**src/rtl/reg_nx1_mux.sv**
```systemverilog
// N:1 WIDTH-bit registered mux with valid/ready handshake and a 2-entry skid buffer.
// Optional sticky out-of-range select flag enabled by defining MUX_SELERR_EN.
module reg_nx1_mux #(
  parameter int WIDTH = 32,
  parameter int N     = 4,
  localparam int SEL_W = $clog2(N)
) (
  input  logic               clk,
  input  logic               rst,
  input  logic [N*WIDTH-1:0] in_data,
  input  logic [SEL_W-1:0]   sel,
  input  logic               in_valid,
  output logic               in_ready,
  output logic [WIDTH-1:0]   out_data,
  output logic [SEL_W-1:0]   out_sel,
  output logic               out_valid,
  input  logic               out_ready,
  output logic               sel_err
);

  // S_EMPTY: nothing held | S_ONE: output reg full | S_TWO: output reg and skid full
  typedef enum logic [1:0] {
    S_EMPTY = 2'd0,
    S_ONE   = 2'd1,
    S_TWO   = 2'd2
  } state_t;

  state_t             r_state;
  state_t             w_state_nxt;
  logic               r_in_ready;
  logic               r_out_valid;
  logic [WIDTH-1:0]   r_out_data;
  logic [SEL_W-1:0]   r_out_sel;
  logic [WIDTH-1:0]   r_skid_data;
  logic [SEL_W-1:0]   r_skid_sel;

  logic [WIDTH-1:0]   w_sel_data;
  logic               w_accept;
  logic               w_drain;
  logic               w_load_out_in;
  logic               w_load_out_skid;
  logic               w_load_skid;

  assign w_accept = in_valid & r_in_ready;
  assign w_drain  = r_out_valid & out_ready;

  // Unmatched select codes (only possible for non-power-of-2 N) yield all-zero data
  always_comb begin
    w_sel_data = '0;
    for (int k = 0; k < N; k++) begin
      if (sel == SEL_W'(k)) w_sel_data = in_data[k*WIDTH +: WIDTH];
    end
  end

  always_ff @(posedge clk) begin
    if (rst) begin
      r_state     <= S_EMPTY;
      r_in_ready  <= 1'b1;
      r_out_valid <= 1'b0;
    end else begin
      r_state     <= w_state_nxt;
      r_in_ready  <= (w_state_nxt != S_TWO);
      r_out_valid <= (w_state_nxt != S_EMPTY);
    end
  end

  always_comb begin
    w_state_nxt = r_state;
    case (r_state)
      S_EMPTY: if (w_accept) w_state_nxt = S_ONE;
      S_ONE: begin
        if (w_accept && !w_drain)      w_state_nxt = S_TWO;
        else if (!w_accept && w_drain) w_state_nxt = S_EMPTY;
      end
      S_TWO:   if (w_drain) w_state_nxt = S_ONE;
      default: w_state_nxt = S_EMPTY;
    endcase
  end

  always_comb begin
    w_load_out_in   = 1'b0;
    w_load_out_skid = 1'b0;
    w_load_skid     = 1'b0;
    case (r_state)
      S_EMPTY: w_load_out_in = w_accept;
      S_ONE: begin
        w_load_out_in = w_accept & w_drain;
        w_load_skid   = w_accept & ~w_drain;
      end
      S_TWO:   w_load_out_skid = w_drain;
      default: ;
    endcase
  end

  always_ff @(posedge clk) begin
    if (rst) begin
      r_out_data  <= '0;
      r_out_sel   <= '0;
      r_skid_data <= '0;
      r_skid_sel  <= '0;
    end else begin
      if (w_load_out_in) begin
        r_out_data <= w_sel_data;
        r_out_sel  <= sel;
      end else if (w_load_out_skid) begin
        r_out_data <= r_skid_data;
        r_out_sel  <= r_skid_sel;
      end
      if (w_load_skid) begin
        r_skid_data <= w_sel_data;
        r_skid_sel  <= sel;
      end else if (w_load_out_skid) begin
        r_skid_data <= '0;
        r_skid_sel  <= '0;
      end
    end
  end

`ifdef MUX_SELERR_EN
  logic w_sel_hit;
  logic r_sel_err;

  always_comb begin
    w_sel_hit = 1'b0;
    for (int k = 0; k < N; k++) begin
      if (sel == SEL_W'(k)) w_sel_hit = 1'b1;
    end
  end

  always_ff @(posedge clk) begin
    if (rst)                       r_sel_err <= 1'b0;
    else if (w_accept && !w_sel_hit) r_sel_err <= 1'b1;
  end

  assign sel_err = r_sel_err;
`else
  assign sel_err = 1'b0;
`endif

  assign in_ready  = r_in_ready;
  assign out_valid = r_out_valid;
  assign out_data  = r_out_data;
  assign out_sel   = r_out_sel;

endmodule
```
**config.mk**
```make
export PLATFORM = asap7
export DESIGN_NAME = reg_nx1_mux
export DESIGN_NICKNAME = d
export VERILOG_FILES = /design/src/rtl/reg_nx1_mux.sv
export SDC_FILE = /design/constraint.sdc
export NUM_CORES = 1
export LEC_CHECK = 0
export BUFFER_PORTS_ARGS = -buffer_cell BUFx2_ASAP7_75t_R
export CAP_MARGIN = 20
export CORE_MARGIN = 1.5
export CORE_UTILIZATION = 58
export CORNER = BC
export DETAILED_ROUTE_END_ITERATION = 10
export HOLD_SLACK_MARGIN = 2.0
export PLACE_DENSITY_LB_ADDON = 0.08
export SLEW_MARGIN = 40
export SYNTH_ARGS = -nofsm -noshare
export SYNTH_HDL_FRONTEND = slang
export SYNTH_SLANG_ARGS = --single-unit
```
**constraint.sdc**
```tcl
# times in ps, capacitances in fF
create_clock -name clk -period 580 [get_ports clk]
set_clock_uncertainty 15 [all_clocks]
set_input_delay 29 -clock clk [delete_from_list [all_inputs] [get_ports clk]]
set_output_delay 29 -clock clk [all_outputs]
set_load 3 [all_outputs]
```
Word level (Yosys, flattened, before mapping)
Index checks and enable logic that the tools add are counted.
Widths: inputs -> output; s select.
{"block": "op_classes", "n_eq_ne": 6, "n_mux": 20, "bitwise_logic": 5, "n_reduce_logical": 9}
{"cell": "$mux 32", "n": 8}
{"cell": "$mux 2", "n": 8}
{"cell": "$eq 2x2->1 const B", "n": 3}
{"cell": "$pmux 2 s3", "n": 1}
{"cell": "$reduce_bool 2->1", "n": 3}
{"cell": "$and 1x1->1", "n": 4}
{"cell": "$eq 2x1->1 const B", "n": 2}
{"cell": "$logic_not 2->1", "n": 2}
{"cell": "$logic_and 1x1->1", "n": 2}
{"cell": "$logic_not 1->1", "n": 2}
{"cell": "$mux 1", "n": 2}
{"cell": "$ne 2x2->1 const B", "n": 1}
{"cell": "$pmux 1 s2", "n": 1}
{"cell": "$not 1->1", "n": 1}
{"block": "word_totals", "reg_bits": 72, "in_bits": 134, "output_inout_bits": 37, "elab_cells": 47}

Depth between registers and ports, before layout
Gate-level depths: netlist of run 1.
{"block": "logic_depth", "depth_word": 7, "ltp_mapped": 8, "mapped_depth_nobuf": 4}

Worst setup path before layout of run 1
Ideal clock, no wire load.
{"block": "synth_path", "path_type": "reg-to-reg", "from": "register r_in_ready (netlist: in_ready)", "to": "register r_out_data[15] (netlist: out_data[15])", "setup_ps": 15.2, "arrival_time_ps": 170.7, "required_ps": 549.8, "setup_slack_ps": 379.1, "path_stages_with_launch": 7, "path_buffers": 2, "synth_period_minus_slack_ps": 200.9, "path_cell_list": "DFFHQNx1 > INVx2 > AND3x1 > BUFx2 > AND3x1 > BUFx2 > AO222x2"}
{"block": "synth_via", "elab_chain_len": 4, "elab_cells_between_ends": 5, "cone_classes": "mux (2); bitwise (2); reduce/logical (1)"}
{"item": "from (decl)", "line": "30", "rtl": "logic r_in_ready;"}
{"item": "from (signal assigned)", "line": "62", "rtl": "r_in_ready <= (w_state_nxt != S_TWO);"}
{"item": "$and 1x1->1 (*)", "line": "44", "rtl": "assign w_accept = in_valid & r_in_ready;"}
{"item": "$and 1x1->1", "line": "87", "rtl": "w_load_out_in = w_accept & w_drain;"}
{"item": "$pmux 1 s2 (*)", "line": "84", "rtl": "case (r_state)"}
{"item": "$mux 32 or $reduce_bool 2->1 (tied branches)"}
{"item": "to (signal assigned)", "line": "103", "rtl": "r_out_data <= w_sel_data;"}
{"item": "to (signal assigned)", "line": "106", "rtl": "r_out_data <= r_skid_data;"}
{"item": "to (decl)", "line": "32", "rtl": "logic [WIDTH-1:0] r_out_data;"}
Every way passes the cells marked *; elsewhere a longest branch is shown, timed or not.
A chain may end at the register's enable or synchronous reset.

Worst setup path after layout of run 1
{"block": "layout_path", "from": "register r_state[1]", "to": "register r_out_data[1] (netlist: out_data[1])"}
{"block": "layout_via", "elab_chain_len": 3, "elab_cells_between_ends": 7, "cone_classes": "eq/ne (2); mux (3); reduce/logical (2)"}
{"item": "from (decl)", "line": "28", "rtl": "state_t r_state;"}
{"item": "from (signal assigned)", "line": "61", "rtl": "r_state <= w_state_nxt;"}
{"item": "$eq 2x1->1 (tied with other cells)", "line": "84"}
{"item": "$pmux 1 s2 or $mux 1 (tied branches)", "line": "84"}
{"item": "$mux 32 or $reduce_bool 2->1 (tied branches)"}
Several ways; a longest one is shown, not always the timed one.

==> results.tsv, run 1 <==
stage	metric	value	unit
synthesis	post-synthesis cell area	74.9	µm²
floorplan	Core Region	126	µm²
place	Port Buffers	169	
timing	RSZ-0062 raised after global routing	no	
worst_setup_path	crit path DAT	314	ps
synthesis	Synth Warn #	1	
detailed_routing	post-route ant nets	0	
worst_setup_path	Slowest cell on crit path	OR3x2	
clock_network	maximum clock path buffer count	2	
cells_and_area	multi-input combinational cell area	44.4	µm²
detailed_routing	DR iter-0 viols	154	
status	status	complete, no violations	
clock_network	Num CTS Buffers	9	
pwr	peak supply drop	1.96	mV
worst_setup_path	WP data required	611	ps
hold_path	hold crit path type	in2reg	
clock_network	CTS tree	built	
cells_and_area	Nets	879	
detailed_routing	Avg WL per Cell	2.20	µm
worst_setup_path	R2R Setup Slk	297	ps
synthesis	sequential area share after synthesis	28.0	%
detailed_routing	Avg Vias per Cell	7.50	
detailed_routing	M3 WL post-DR	818	µm
floorplan	starting density of the core	59.7	%
detailed_routing	DR top layer	M5	
clock_network	Clock Pin Slew Worst Setup and Hold Paths	19	ps
place	dpl hpwl	1290	µm
floorplan	Top Ports	171	
pwr	Power Total	0.000531	W
timing	FMAX	3540	MHz
pwr	Lkg Pwr	50.0	nW
timing	Worst Tran Pin Value	164	ps
worst_setup_path	endpoint class of the critical path	flop	
timing	Final Hold Fails	0	
synthesis	Cell variety after synth	24	
timing	relative max-transition margin	48.6	%
cells_and_area	Ant. Diodes	0	
clock_network	H-tree lvl count	3	
synthesis	Synth Area per Inst	0.121	µm²
worst_setup_path	critical path class	reg2reg	
worst_setup_path	Worst setup SP type	flop	
detailed_routing	drt pass-1 iters	4	
detailed_routing	vias	6242	
worst_setup_path	Worst path max stage delay	66	ps
place	Post-Place Setup Slack	278	ps
clock_network	clock sinks	72	
synthesis	Most used DFF post-synth	DFFHQNx1	
detailed_routing	DR WL M4	229	µm
timing	fin crit share	48.7	%
global_routing	first-pass GRT wire length	2910	µm
synthesis	Net Count, Synth	751	
detailed_routing	final wirelength	1830	µm
detailed_routing	M2 WL	691	µm
cells_and_area	fraction of layout cells with a size suffix above 1	45.6	%
cells_and_area	final instance area	88.2	µm²
timing	Final min period	283	ps
clock_network	root buffer cell	BUFx4	
cells_and_area	FILL cells	679	
pwr	PwrDens	6020	mW/mm²
synthesis	Post-synth ARST share	0	%
floorplan	chip width	14.4	µm
timing	Pins Over Slew Limit	0	
clock_network	# resized after CTS	0	
worst_setup_path	crit-path cells	INVx1, OR3x2, OA21x2, AO222x2	
timing	Finish-stage setup viols	0	
global_routing	GRT overflow	0	
global_routing	pin count of the biggest net entering global routing	54	
detailed_routing	drc violations	0	
run	Max-cap violations	0	
floorplan	Die H	14.4	µm
timing	Post-Route Setup TNS	0	ps
floorplan	die area	206	µm²
cells_and_area	FF+latch area	21.0	µm²
global_routing	GRT Total Usage	10.6	%
floorplan	row count	41	
worst_setup_path	critical path fanouts, max	41	
place	Placer Congestion	0.543	
synthesis	Post-Syn Instances	617	
clock_network	Clock Latency Late Sink	48	ps
place	placed cell areas	86.0	µm²
global_routing	vias in the first global route	5803	
timing	Setup WS post-layout	297	ps
cells_and_area	Synth-to-Final Area Change	17.7	%
synthesis	synthesis-stage register bit count	72	
## cells in the final DEF, fill, tap and decap left out
cell	n
BUFx3	6
AND3x1	4
BUFx4	9
AO221x1	4
BUFx4f	1
AO21x1	14
NAND2x1	65
AO32x1	2
AOI21x1	36
AND2x2	3
AO222x2	17
AND4x1	2
BUFx16f	2
BUFx2	170
OR4x1	37
BUFx24	1
AOI211x1	11
INVx1	105
OA211x2	81
OA21x2	10
NOR2x1	51
DFFHQNx1	72
OR3x2	1
BUFx6f	2
TIELOx1	1
INVx3	4
AND5x1	4
AO211x2	32
INVx2	3
## worst paths after layout
check,start,end,cells past startpoint
hold / removal,in_data[27],r_skid_data[27]$_SDFFE_PP0P_,5
hold reg to reg,out_data[3]$_SDFFE_PP0P_,out_data[3]$_SDFFE_PP0P_,1
setup reg to reg,r_state[1]$_SDFF_PP0_,out_data[1]$_SDFFE_PP0P_,4
setup / recovery,r_state[1]$_SDFF_PP0_,out_data[1]$_SDFFE_PP0P_,4
## flip-flops by register name (all words and copies together) (netlist names)
signal / flops
r_skid_data: 32
r_state: 2
r_skid_sel: 2
out_valid: 1
out_data: 32
out_sel: 2
in_ready: 1
## stage by stage
step,hold slack [ps],utilization [%],instances
finish,4.69,70.3,832
global placement,25.2,68.0,811
CTS,4.14,70.0,830
global route,3.85,70.3,832
detailed placement,25.2,68.5,813
floorplan,23.9,-,617
## timing repair
item	CTS	global route
setup buffers	0	0
endpoints found under the hold margin	8	0
hold buffers	1	0
## worst max-delay path: cells and delay by family, from the launching register on
kind,cells,cell delay (ps)
DFF,1,51
buffers and inverters,1,25
AOI/OAI and AO/OA,2,107
and+or+nand+nor,1,66
## where the power goes
| group | internal (W) | switching (W) | total [W] |
|---|---|---|---|
| Sequential | 0.000211 | 0.0000121 | 0.000223 |
| Combinational | 0.0000765 | 0.0000899 | 0.000166 |
| Clock | 0.0000697 | 0.0000716 | 0.000141 |
## routing by layer
metal	track usage, %	up-vias
M4	4.64	93
M7	0	-
M3	19.3	450
M6	0	0
M5	4.07	0
M2	24.4	3272
M1	-	2427
## synth_stat cells, types with 2 or more instances
| cell type | instances | area share (%) |
|---|---|---|
| INVx1 | 105 | 6.1 |
| OA211x2 | 81 | 13 |
| DFFHQNx1 | 72 | 28 |
| NAND2x1 | 65 | 7.6 |
| BUFx2 | 58 | 5.6 |
| NOR2x1 | 51 | 6.0 |
| OR4x1 | 37 | 5.0 |
| AOI21x1 | 36 | 5.6 |
| AO211x2 | 32 | 10 |
| AO222x2 | 17 | 4.0 |
| AO21x1 | 14 | 1.6 |
| AOI211x1 | 11 | 2.6 |
| OA21x2 | 10 | 1.4 |
| AND3x1 | 4 | 0.47 |
| AND5x1 | 4 | 0.62 |
| AO221x1 | 4 | 0.78 |
| AND2x2 | 3 | 0.35 |
| BUFx6f | 3 | 0.58 |
| INVx2 | 3 | 0.23 |
| AND4x1 | 2 | 0.27 |
| AO32x1 | 2 | 0.31 |
## final cells by class
| type | instances | area share (%) |
|---|---|---|
| Multi-Input combinational cell | 374 | 50.3 |
| Sequential cell | 72 | 23.8 |
| Timing Repair Buffer | 179 | 15.6 |
| Inverter | 108 | 5.41 |
| Tap cell | 82 | 2.71 |
| Clock buffer | 12 | 1.75 |
| Clock inverter | 4 | 0.331 |
| Tie cell | 1 | 0.0496 |
## logic make-up (layout without fill, tap and decap cells)
family / count (synthesis) / count (layout) / share of synthesized area, %
other cells: 1 / 1 / 0.0584
simple gates: 167 / 167 / 20.4
flops: 72 / 72 / 28.0
buf+inv: 170 / 303 / 12.7
compound gates: 207 / 207 / 38.8
Note: power is estimated with default switching activity, not from simulation.
==> run 2: changes to the inputs <==
--- a/config.mk
+++ b/config.mk
@@ -5,10 +5,11 @@
 export SDC_FILE = /design/constraint.sdc
 export NUM_CORES = 1
 export LEC_CHECK = 0
+export ABC_AREA = 1
 export BUFFER_PORTS_ARGS = -buffer_cell BUFx2_ASAP7_75t_R
 export CAP_MARGIN = 20
 export CORE_MARGIN = 1.5
-export CORE_UTILIZATION = 58
+export CORE_UTILIZATION = 54
 export CORNER = BC
 export DETAILED_ROUTE_END_ITERATION = 10
 export HOLD_SLACK_MARGIN = 2.0
==> constraint.sdc (replaced) <==
# times in ps, capacitances in fF
create_clock -name clk -period 290 [get_ports clk]
set_clock_uncertainty 15 [all_clocks]
set_input_delay 14.5 -clock clk [delete_from_list [all_inputs] [get_ports clk]]
set_output_delay 14.5 -clock clk [all_outputs]
set_load 3 [all_outputs]
==> run 2 against run 1 <==
  * Sequential cell count stayed put
  * Non-clock buffer count up 212
  * Largest power group unchanged
  * Wire length is 2.7% higher
  * Combinational power rose to 2.6 times the previous value
  * Clock power is 140% higher
  * Global-route usage about the same
  * Cell count up 34%
  * Via count is 7.6% higher
  * Synthesized cell count is 7.0% higher
  * Critical endpoint is now out_data[19]$_SDFFE_PP0P_
  * Fmax grew 9.8%
  * Sequential share of layout area down 3.9 points
  * Die area up 6.1%
==> results.tsv, run 2 <==
stage	metric	value	unit	change
place	dpl hpwl	1290	µm	about the same
timing	FMAX	3890	MHz	was 3540 MHz
cells_and_area	Finished Core Util	77.2	%	was 70.3%
global_routing	M2 GRT Util	20.1	%	was 24.4%
global_routing	first-pass GRT wire length	2970	µm	was 2910 µm
clock_network	Clock Latency Late Sink	47	ps	was 48 ps
timing	Finish-stage setup viols	0		unchanged
clock_network	# resized after CTS	0		unchanged
detailed_routing	drt pass-1 iters	4		unchanged
cells_and_area	Synth-to-Final Area Change	40.3	%	was 17.7%
pwr	peak supply drop	4.08	mV	was 1.96 mV
worst_setup_path	critical path's top delay family	simple AND/OR/NAND/NOR gates		was compound AO/OA/AOI/OAI gates
floorplan	starting density of the core	55.0	%	was 59.7%
timing	Pins Over Slew Limit	0		unchanged
worst_setup_path	crit-path cells	NOR2x1, NAND2x2, INVx3, BUFx3, NAND2x1, OAI21x1, BUFx2, NOR2x1, BUFx2		was INVx1, OR3x2, OA21x2, AO222x2
worst_setup_path	R2R Setup Slk	33	ps	was 297 ps
synthesis	post-synthesis cell area	75.2	µm²	was 74.9 µm²
timing	Hold Slack	4.34	ps	was 4.69 ps
global_routing	pin count of the biggest net entering global routing	38		was 54
run	Max-cap violations	0		unchanged
synthesis	Cell variety after synth	23		was 24
detailed_routing	final wirelength	1880	µm	was 1830 µm
timing	RSZ-0062 raised after global routing	no		unchanged
clock_network	CTS tree	built		unchanged
clock_network	clock sinks	72		unchanged
synthesis	Most used DFF post-synth	DFFHQNx1		unchanged
synthesis	Post-synth ARST share	0	%	unchanged
global_routing	GRT busiest layer	M3		was M2
worst_setup_path	crit path DAT	282	ps	was 314 ps
cells_and_area	Layout Cells excl Fill	1116		was 832
clock_network	maximum clock path buffer count	2		unchanged
pwr	PwrDens	11400	mW/mm²	was 6020 mW/mm²
floorplan	Core Region	137	µm²	was 126 µm²
global_routing	grt M3 use	22.3	%	was 19.3%
cells_and_area	fraction of layout cells with a size suffix above 1	43.5	%	was 45.6%
detailed_routing	Avg Vias per Cell	6.02		was 7.50
synthesis	Synth Warn #	1		unchanged
synthesis	dominant cells by area after synthesis	DFFHQNx1 28%, NOR2x1 12%, AOI21x1 12%		was DFFHQNx1 28%, OA211x2 13%, AO211x2 10%
global_routing	vias in the first global route	6792		was 5,803
place	dpl cells	893		was 813
synthesis	Post-Syn Instances	660		was 617
synthesis	most frequent cells after synthesis	126 x INVx1, 102 x NOR2x1, 96 x NAND2x1		was 105 x INVx1, 81 x OA211x2, 72 x DFFHQNx1
synthesis	most common cell in the netlist	INVx1		unchanged
cells_and_area	most frequent cells in the layout	376 x BUFx2, 126 x INVx1, 102 x NOR2x1, 96 x NAND2x1, 75 x AOI21x1		was 170 x BUFx2, 105 x INVx1, 81 x OA211x2, 72 x DFFHQNx1, 65 x NAND2x1
synthesis	Synth top area share	27.9	%	was 28.0%
timing	fin crit share	88.7	%	was 48.7%
timing	Post-Route Setup TNS	0	ps	unchanged
floorplan	Top Ports	171		unchanged
worst_setup_path	Slowest cell on crit path	DFFHQNx1		was OR3x2
floorplan	row count	43		was 41
cells_and_area	Ant. Diodes	0		unchanged
synthesis	synthesis-stage register bit count	72		unchanged
floorplan	Die H	14.8	µm	was 14.4 µm
timing	Final min period	257	ps	was 283 ps
hold_path	hold crit path type	in2reg		unchanged
clock_network	Num CTS Buffers	9		unchanged
synthesis	sequential area share after synthesis	27.9	%	was 28.0%
synthesis	post-synth top area cell	DFFHQNx1		unchanged
timing	relative max-transition margin	57.0	%	was 48.6%
worst_setup_path	Worst setup SP type	flop		unchanged
worst_setup_path	endpoint class of the critical path	flop		unchanged
pwr	Lkg Pwr	65.6	nW	was 50.0 nW
worst_setup_path	worst path bufs/invs	4		was 1
detailed_routing	DR iter-0 viols	59		was 154
place	placed cell areas	88.1	µm²	was 86.0 µm²
place	Placer Congestion	0.518		was 0.543
place	Port Buffers	169		unchanged
synthesis	Synth Area per Inst	0.114	µm²	was 0.121 µm²
cells_and_area	final instance area	105	µm²	was 88.2 µm²
worst_setup_path	CP startpoint	r_state[1]$_SDFF_PP0_		unchanged
global_routing	M4 Usage GRT	3.77	%	was 4.64%
worst_setup_path	Worst path max stage delay	54	ps	was 66 ps
clock_network	Post-CTS Setup Repair Bufs	0		unchanged
worst_setup_path	Critical R2R Capture	out_data[19]$_SDFFE_PP0P_		was out_data[1]$_SDFFE_PP0P_
clock_network	H-tree lvl count	3		unchanged
worst_setup_path	critical path class	reg2reg		unchanged
worst_setup_path	R2R depth	9		was 4
global_routing	GRT overflow	0		unchanged
detailed_routing	post-route ant nets	0		unchanged
cells_and_area	most common cell after layout, fill and taps aside	BUFx2		unchanged
detailed_routing	vias	6719		was 6,242
floorplan	die area	219	µm²	was 206 µm²
detailed_routing	drc violations	0		unchanged
cells_and_area	Nets	1159		was 879
timing	Worst Tran Pin Value	138	ps	was 164 ps
floorplan	chip width	14.8	µm	was 14.4 µm
clock_network	Clock Pin Slew Worst Setup and Hold Paths	18	ps	was 19 ps
worst_setup_path	CP Depth	9		was 4
detailed_routing	Avg WL per Cell	1.69	µm	was 2.20 µm
synthesis	Net Count, Synth	794		was 751
global_routing	GRT Total Usage	10.6	%	about the same
worst_setup_path	WP data required	315	ps	was 611 ps
worst_setup_path	critical path fanouts, max	23		was 41
status	status	complete, no violations		unchanged
worst_setup_path	CP Capture Point	out_data[19]$_SDFFE_PP0P_		was out_data[1]$_SDFFE_PP0P_
timing	Final Hold Fails	0		unchanged
worst_setup_path	r2r startpoint	r_state[1]$_SDFF_PP0_		unchanged
clock_network	root buffer cell	BUFx4		unchanged
run 2: cell count changes after synthesis, moves of 27 or more:
cell / delta
NAND2x2: +30
OR4x1: -37
AOI21x1: +39
OA211x2: -81
AO211x2: -32
OAI21x1: +27
BUFx2: -30
NAND2x1: +31
NOR2x1: +51
run 2: logic make-up after synthesis:
family | Yosys count | share of synthesized area [%]
AND/OR/NAND/NOR | 268 | 35.7
buffers and inverters | 167 | 12.2
AO/OA/AOI/OAI | 152 | 24.1
flip-flops | 72 | 27.9
other | 1 | 0.0582
run 2: worst min path at each step:
stage                                   start                            to  depth (start not counted)
floorplan                                 rst  r_skid_data[28]$_SDFFE_PP0P_                          2
global placement    out_data[24]$_SDFFE_PP0P_     out_data[24]$_SDFFE_PP0P_                          2
detailed placement  out_data[20]$_SDFFE_PP0P_     out_data[20]$_SDFFE_PP0P_                          2
CTS                              in_data[119]  r_skid_data[23]$_SDFFE_PP0P_                          6
global route                     in_data[115]  r_skid_data[19]$_SDFFE_PP0P_                          7
finish                            in_data[49]  r_skid_data[17]$_SDFFE_PP0P_                          8
run 2: power breakdown:
part	switching (W)	total [W]	internal (W)	leakage [nW]
combinational	0.000236	0.000429	0.000192	51.9
sequential	0.0000156	0.000433	0.000418	11.7
clock	0.000140	0.000341	0.000201	2.01
total	0.000392	0.00120	0.000811	65.6
run 2: cell type report:
type / instances / area, µm²
clock inverter: 2 / 0.146
fill: 670 / 31.2
inverter: 130 / 5.80
timing repair buffer: 391 / 28.8
sequential: 72 / 21.0
multi-input combinational: 420 / 45.0
clock buffer: 14 / 2.17
tie: 1 / 0.0437
tap: 86 / 2.51
run 2: metal layers:
| metal | vias to the layer above | share of wire (%) | routed length (µm) |
|---|---|---|---|
| M1 | 2763 | - | - |
| M2 | 3398 | 32 | 598 |
| M3 | 423 | 49 | 932 |
| M4 | 135 | 9.5 | 179 |
| M5 | 0 | 9.2 | 173 |
| M6 | 0 | 0 | 0 |
| M7 | - | 0 | 0 |
run 2: timing repair:
item | in CTS | in global routing
hold buffers | 185 | 22
setup endpoints to repair | 0 | 0
hold endpoints to repair | 67 | 13
run 2: metrics by stage:
| stage | total power (W) | setup WS, ps |
|---|---|---|
| final | 0.00120 | 32.7 |
| after global routing | 0.00124 | 26.0 |
| after CTS | 0.00119 | 37.3 |
| after detailed placement | 0.000796 | 56.2 |
| after global placement | 0.000792 | 60.2 |
| after floorplan | 0.000711 | 91.5 |
run 2: worst reg2reg max path, stage by stage, from the launching register on:
cell and delay [ps]:
DFFHQNx1 54, NOR2x1 23, NAND2x2 35, INVx3 13, BUFx3 36, NAND2x1 25
OAI21x1 10, BUFx2 17, NOR2x1 8, BUFx2 14
==> run 3: changes to the inputs <==
--- a/config.mk
+++ b/config.mk
@@ -8,12 +8,12 @@
 export ABC_AREA = 1
 export BUFFER_PORTS_ARGS = -buffer_cell BUFx2_ASAP7_75t_R
 export CAP_MARGIN = 20
-export CORE_MARGIN = 1.5
 export CORE_UTILIZATION = 54
 export CORNER = BC
 export DETAILED_ROUTE_END_ITERATION = 10
 export HOLD_SLACK_MARGIN = 2.0
 export PLACE_DENSITY_LB_ADDON = 0.08
+export RECOVER_POWER = 100
 export SLEW_MARGIN = 40
 export SYNTH_ARGS = -nofsm -noshare
 export SYNTH_HDL_FRONTEND = slang
==> run 3 against run 2 <==
  * Cell area decreased by 1.3%
  * First-iteration DRC count increased by 130%
  * Global-route usage up 1.5 points
  * Cell count decreased by 0.63%
  * Non-clock buffer count fell by 5
  * Fmax decreased by 1.4%
  * Die area shrank 13%
  * Wire length down 1.9%
==> results.tsv, run 3 (synthesized netlist as in run 2, its figures left out) <==
stage	metric	value	unit	change
clock_network	Post-CTS Setup Repair Bufs	0		unchanged
clock_network	# resized after CTS	0		unchanged
pwr	Lkg Pwr	64.2	nW	was 65.6 nW
worst_setup_path	CP startpoint	out_valid$_SDFF_PP0_		was r_state[1]$_SDFF_PP0_
global_routing	vias in the first global route	6809		was 6,792
timing	Pins Over Slew Limit	0		unchanged
worst_setup_path	R2R depth	9		unchanged
detailed_routing	DR iter-0 viols	134		was 59
clock_network	maximum clock path buffer count	2		unchanged
pwr	Power Total	0.00110	W	was 0.00120 W
cells_and_area	Synth-to-Final Area Change	38.5	%	was 40.3%
clock_network	Num CTS Buffers	9		unchanged
global_routing	M2 GRT Util	24.1	%	was 20.1%
global_routing	GRT overflow	0		unchanged
worst_setup_path	crit-path cells	INVx4, AOI21x1, INVx1, NOR2x2, NOR2x2, BUFx2, NAND2x2, AOI21x1, BUFx2		was NOR2x1, NAND2x2, INVx3, BUFx3, NAND2x1, OAI21x1, BUFx2, NOR2x1, BUFx2
timing	Finish-stage setup viols	0		unchanged
worst_setup_path	WP data required	319	ps	was 315 ps
floorplan	chip width	13.8	µm	was 14.8 µm
global_routing	GRT Total Usage	12.1	%	was 10.6%
detailed_routing	post-route ant nets	0		unchanged
pwr	Comb power frac	38.3	%	was 35.6%
place	Placer Congestion	0.538		was 0.518
pwr	peak supply drop	4.26	mV	was 4.08 mV
pwr	PwrDens	10600	mW/mm²	was 11,400 mW/mm²
timing	Worst Tran Pin Value	113	ps	was 138 ps
worst_setup_path	Worst path max stage delay	51	ps	was 54 ps
worst_setup_path	endpoint class of the critical path	flop		unchanged
cells_and_area	Ant. Diodes	0		unchanged
pwr	Switching Share	34.3	%	was 32.6%
floorplan	die area	190	µm²	was 219 µm²
worst_setup_path	CP Capture Point	r_skid_data[3]$_SDFFE_PP0P_		was out_data[19]$_SDFFE_PP0P_
timing	RSZ-0062 raised after global routing	no		unchanged
cells_and_area	Nets	1154		was 1,159
pwr	sequential share of power	39.4	%	was 36.0%
worst_setup_path	Slowest cell on crit path	BUFx2		was DFFHQNx1
detailed_routing	drt pass-1 iters	3		was 4
timing	Final min period	261	ps	was 257 ps
worst_setup_path	Critical R2R Capture	r_skid_data[3]$_SDFFE_PP0P_		was out_data[19]$_SDFFE_PP0P_
worst_setup_path	critical path class	reg2reg		unchanged
cells_and_area	Layout Cells excl Fill	1109		was 1,116
floorplan	row count	43		unchanged
timing	fin crit share	90.0	%	was 88.7%
detailed_routing	Avg Vias per Cell	6.08		was 6.02
detailed_routing	drc violations	0		unchanged
run	Max-cap violations	0		unchanged
pwr	cell-internal power	0.000723	W	was 0.000811 W
floorplan	starting density of the core	55.0	%	unchanged
global_routing	first-pass GRT wire length	3020	µm	was 2970 µm
timing	Post-Route Setup TNS	0	ps	unchanged
cells_and_area	Finished Core Util	76.2	%	was 77.2%
detailed_routing	vias	6744		was 6,719
worst_setup_path	Worst setup SP type	flop		unchanged
cells_and_area	most common cell after layout, fill and taps aside	BUFx2		unchanged
detailed_routing	Avg WL per Cell	1.67	µm	was 1.69 µm
cells_and_area	most frequent cells in the layout	379 x BUFx2, 128 x INVx1, 102 x NOR2x1, 96 x NAND2x1, 75 x AOI21x1		was 376 x BUFx2, 126 x INVx1, 102 x NOR2x1, 96 x NAND2x1, 75 x AOI21x1
floorplan	Die H	13.8	µm	was 14.8 µm
detailed_routing	final wirelength	1850	µm	was 1880 µm
worst_setup_path	critical path fanouts, max	14		was 23
timing	relative max-transition margin	64.8	%	was 57.0%
worst_setup_path	crit path DAT	290	ps	was 282 ps
global_routing	grt M3 use	25.9	%	was 22.3%
cells_and_area	fraction of layout cells with a size suffix above 1	42.9	%	was 43.5%
clock_network	Clock Pin Slew Worst Setup and Hold Paths	16	ps	was 18 ps
global_routing	GRT busiest layer	M3		unchanged
clock_network	clock sinks	72		unchanged
global_routing	M4 Usage GRT	3.87	%	was 3.77%
floorplan	Core Region	137	µm²	unchanged
global_routing	pin count of the biggest net entering global routing	36		was 38
hold_path	hold crit path type	in2reg		unchanged
worst_setup_path	r2r startpoint	out_valid$_SDFF_PP0_		was r_state[1]$_SDFF_PP0_
status	status	complete, no violations		unchanged
clock_network	CTS tree	built		unchanged
place	dpl hpwl	1250	µm	was 1290 µm
place	Port Buffers	169		unchanged
clock_network	Clock Latency Late Sink	47	ps	about the same
timing	Final Hold Fails	0		unchanged
timing	Hold Slack	4.52	ps	was 4.34 ps
floorplan	Top Ports	171		unchanged
worst_setup_path	R2R Setup Slk	29	ps	was 33 ps
place	dpl cells	894		was 893
pwr	sw power	0.000379	W	was 0.000392 W
clock_network	root buffer cell	BUFx4		unchanged
timing	FMAX	3830	MHz	was 3890 MHz
clock_network	H-tree lvl count	3		unchanged
pwr	clock share of power	22.2	%	was 28.3%
==> run 3: how the worst min path moves through the flow <==
stage,from,endpoint,slack (ps),depth (start not counted)
floorplan,rst,r_skid_data[28]$_SDFFE_PP0P_,16,2
global placement,out_data[4]$_SDFFE_PP0P_,out_data[4]$_SDFFE_PP0P_,31,2
detailed placement,out_data[4]$_SDFFE_PP0P_,out_data[4]$_SDFFE_PP0P_,31,2
CTS,in_data[97],r_skid_data[1]$_SDFFE_PP0P_,-4,6
global route,in_data[99],out_data[3]$_SDFFE_PP0P_,3,7
finish,in_data[99],out_data[3]$_SDFFE_PP0P_,5,7
==> run 3: what timing repair did <==
item	in CTS	in global routing
setup endpoints to repair	0	0
hold endpoints to repair	71	9
hold buffers	184	17
==> run 3: stage by stage <==
step	area [µm²]	worst slack [ps]
2_1_floorplan	75.2	91.5
3_3_place_gp	88.2	68.6
3_5_place_dp	88.2	62.2
4_1_cts	103	53.5
5_1_grt	104	22.6
6_report	104	28.9
==> run 3: cell type report <==
type / count / area, µm²
tap: 86 / 2.51
tie: 1 / 0.0437
fill: 722 / 32.6
sequential: 72 / 21.0
multi-input combinational: 420 / 45.0
clock buffer: 14 / 1.49
timing repair buffer: 386 / 28.3
inverter: 130 / 5.76
==> run 3: power groups by stage <==
stage | clock network (W) | logic, W | registers, W
detailed placement | 0 | 0.000350 | 0.000448
CTS | 0.000245 | 0.000416 | 0.000435
finish | 0.000245 | 0.000422 | 0.000435
global placement | 0 | 0.000346 | 0.000447
global route | 0.000258 | 0.000440 | 0.000436
floorplan | 0 | 0.000266 | 0.000446
==> run 3: metal layers <==
| metal | part of all wire [%] | wire (µm) |
|---|---|---|
| M3 | 51 | 941 |
| M5 | 6.8 | 125 |
| M7 | 0 | 0 |
| M4 | 8.3 | 153 |
| M6 | 0 | 0 |
| M2 | 34 | 628 |
==> run 3: worst max-delay path: cells and delay by family (launching register included) <==
| kind | cells | cell delay (ps) |
|---|---|---|
| buffers and inverters | 4 | 94 |
| AND/OR/NAND/NOR | 3 | 64 |
| flip-flops | 1 | 49 |
| AO/OA/AOI/OAI | 2 | 27 |
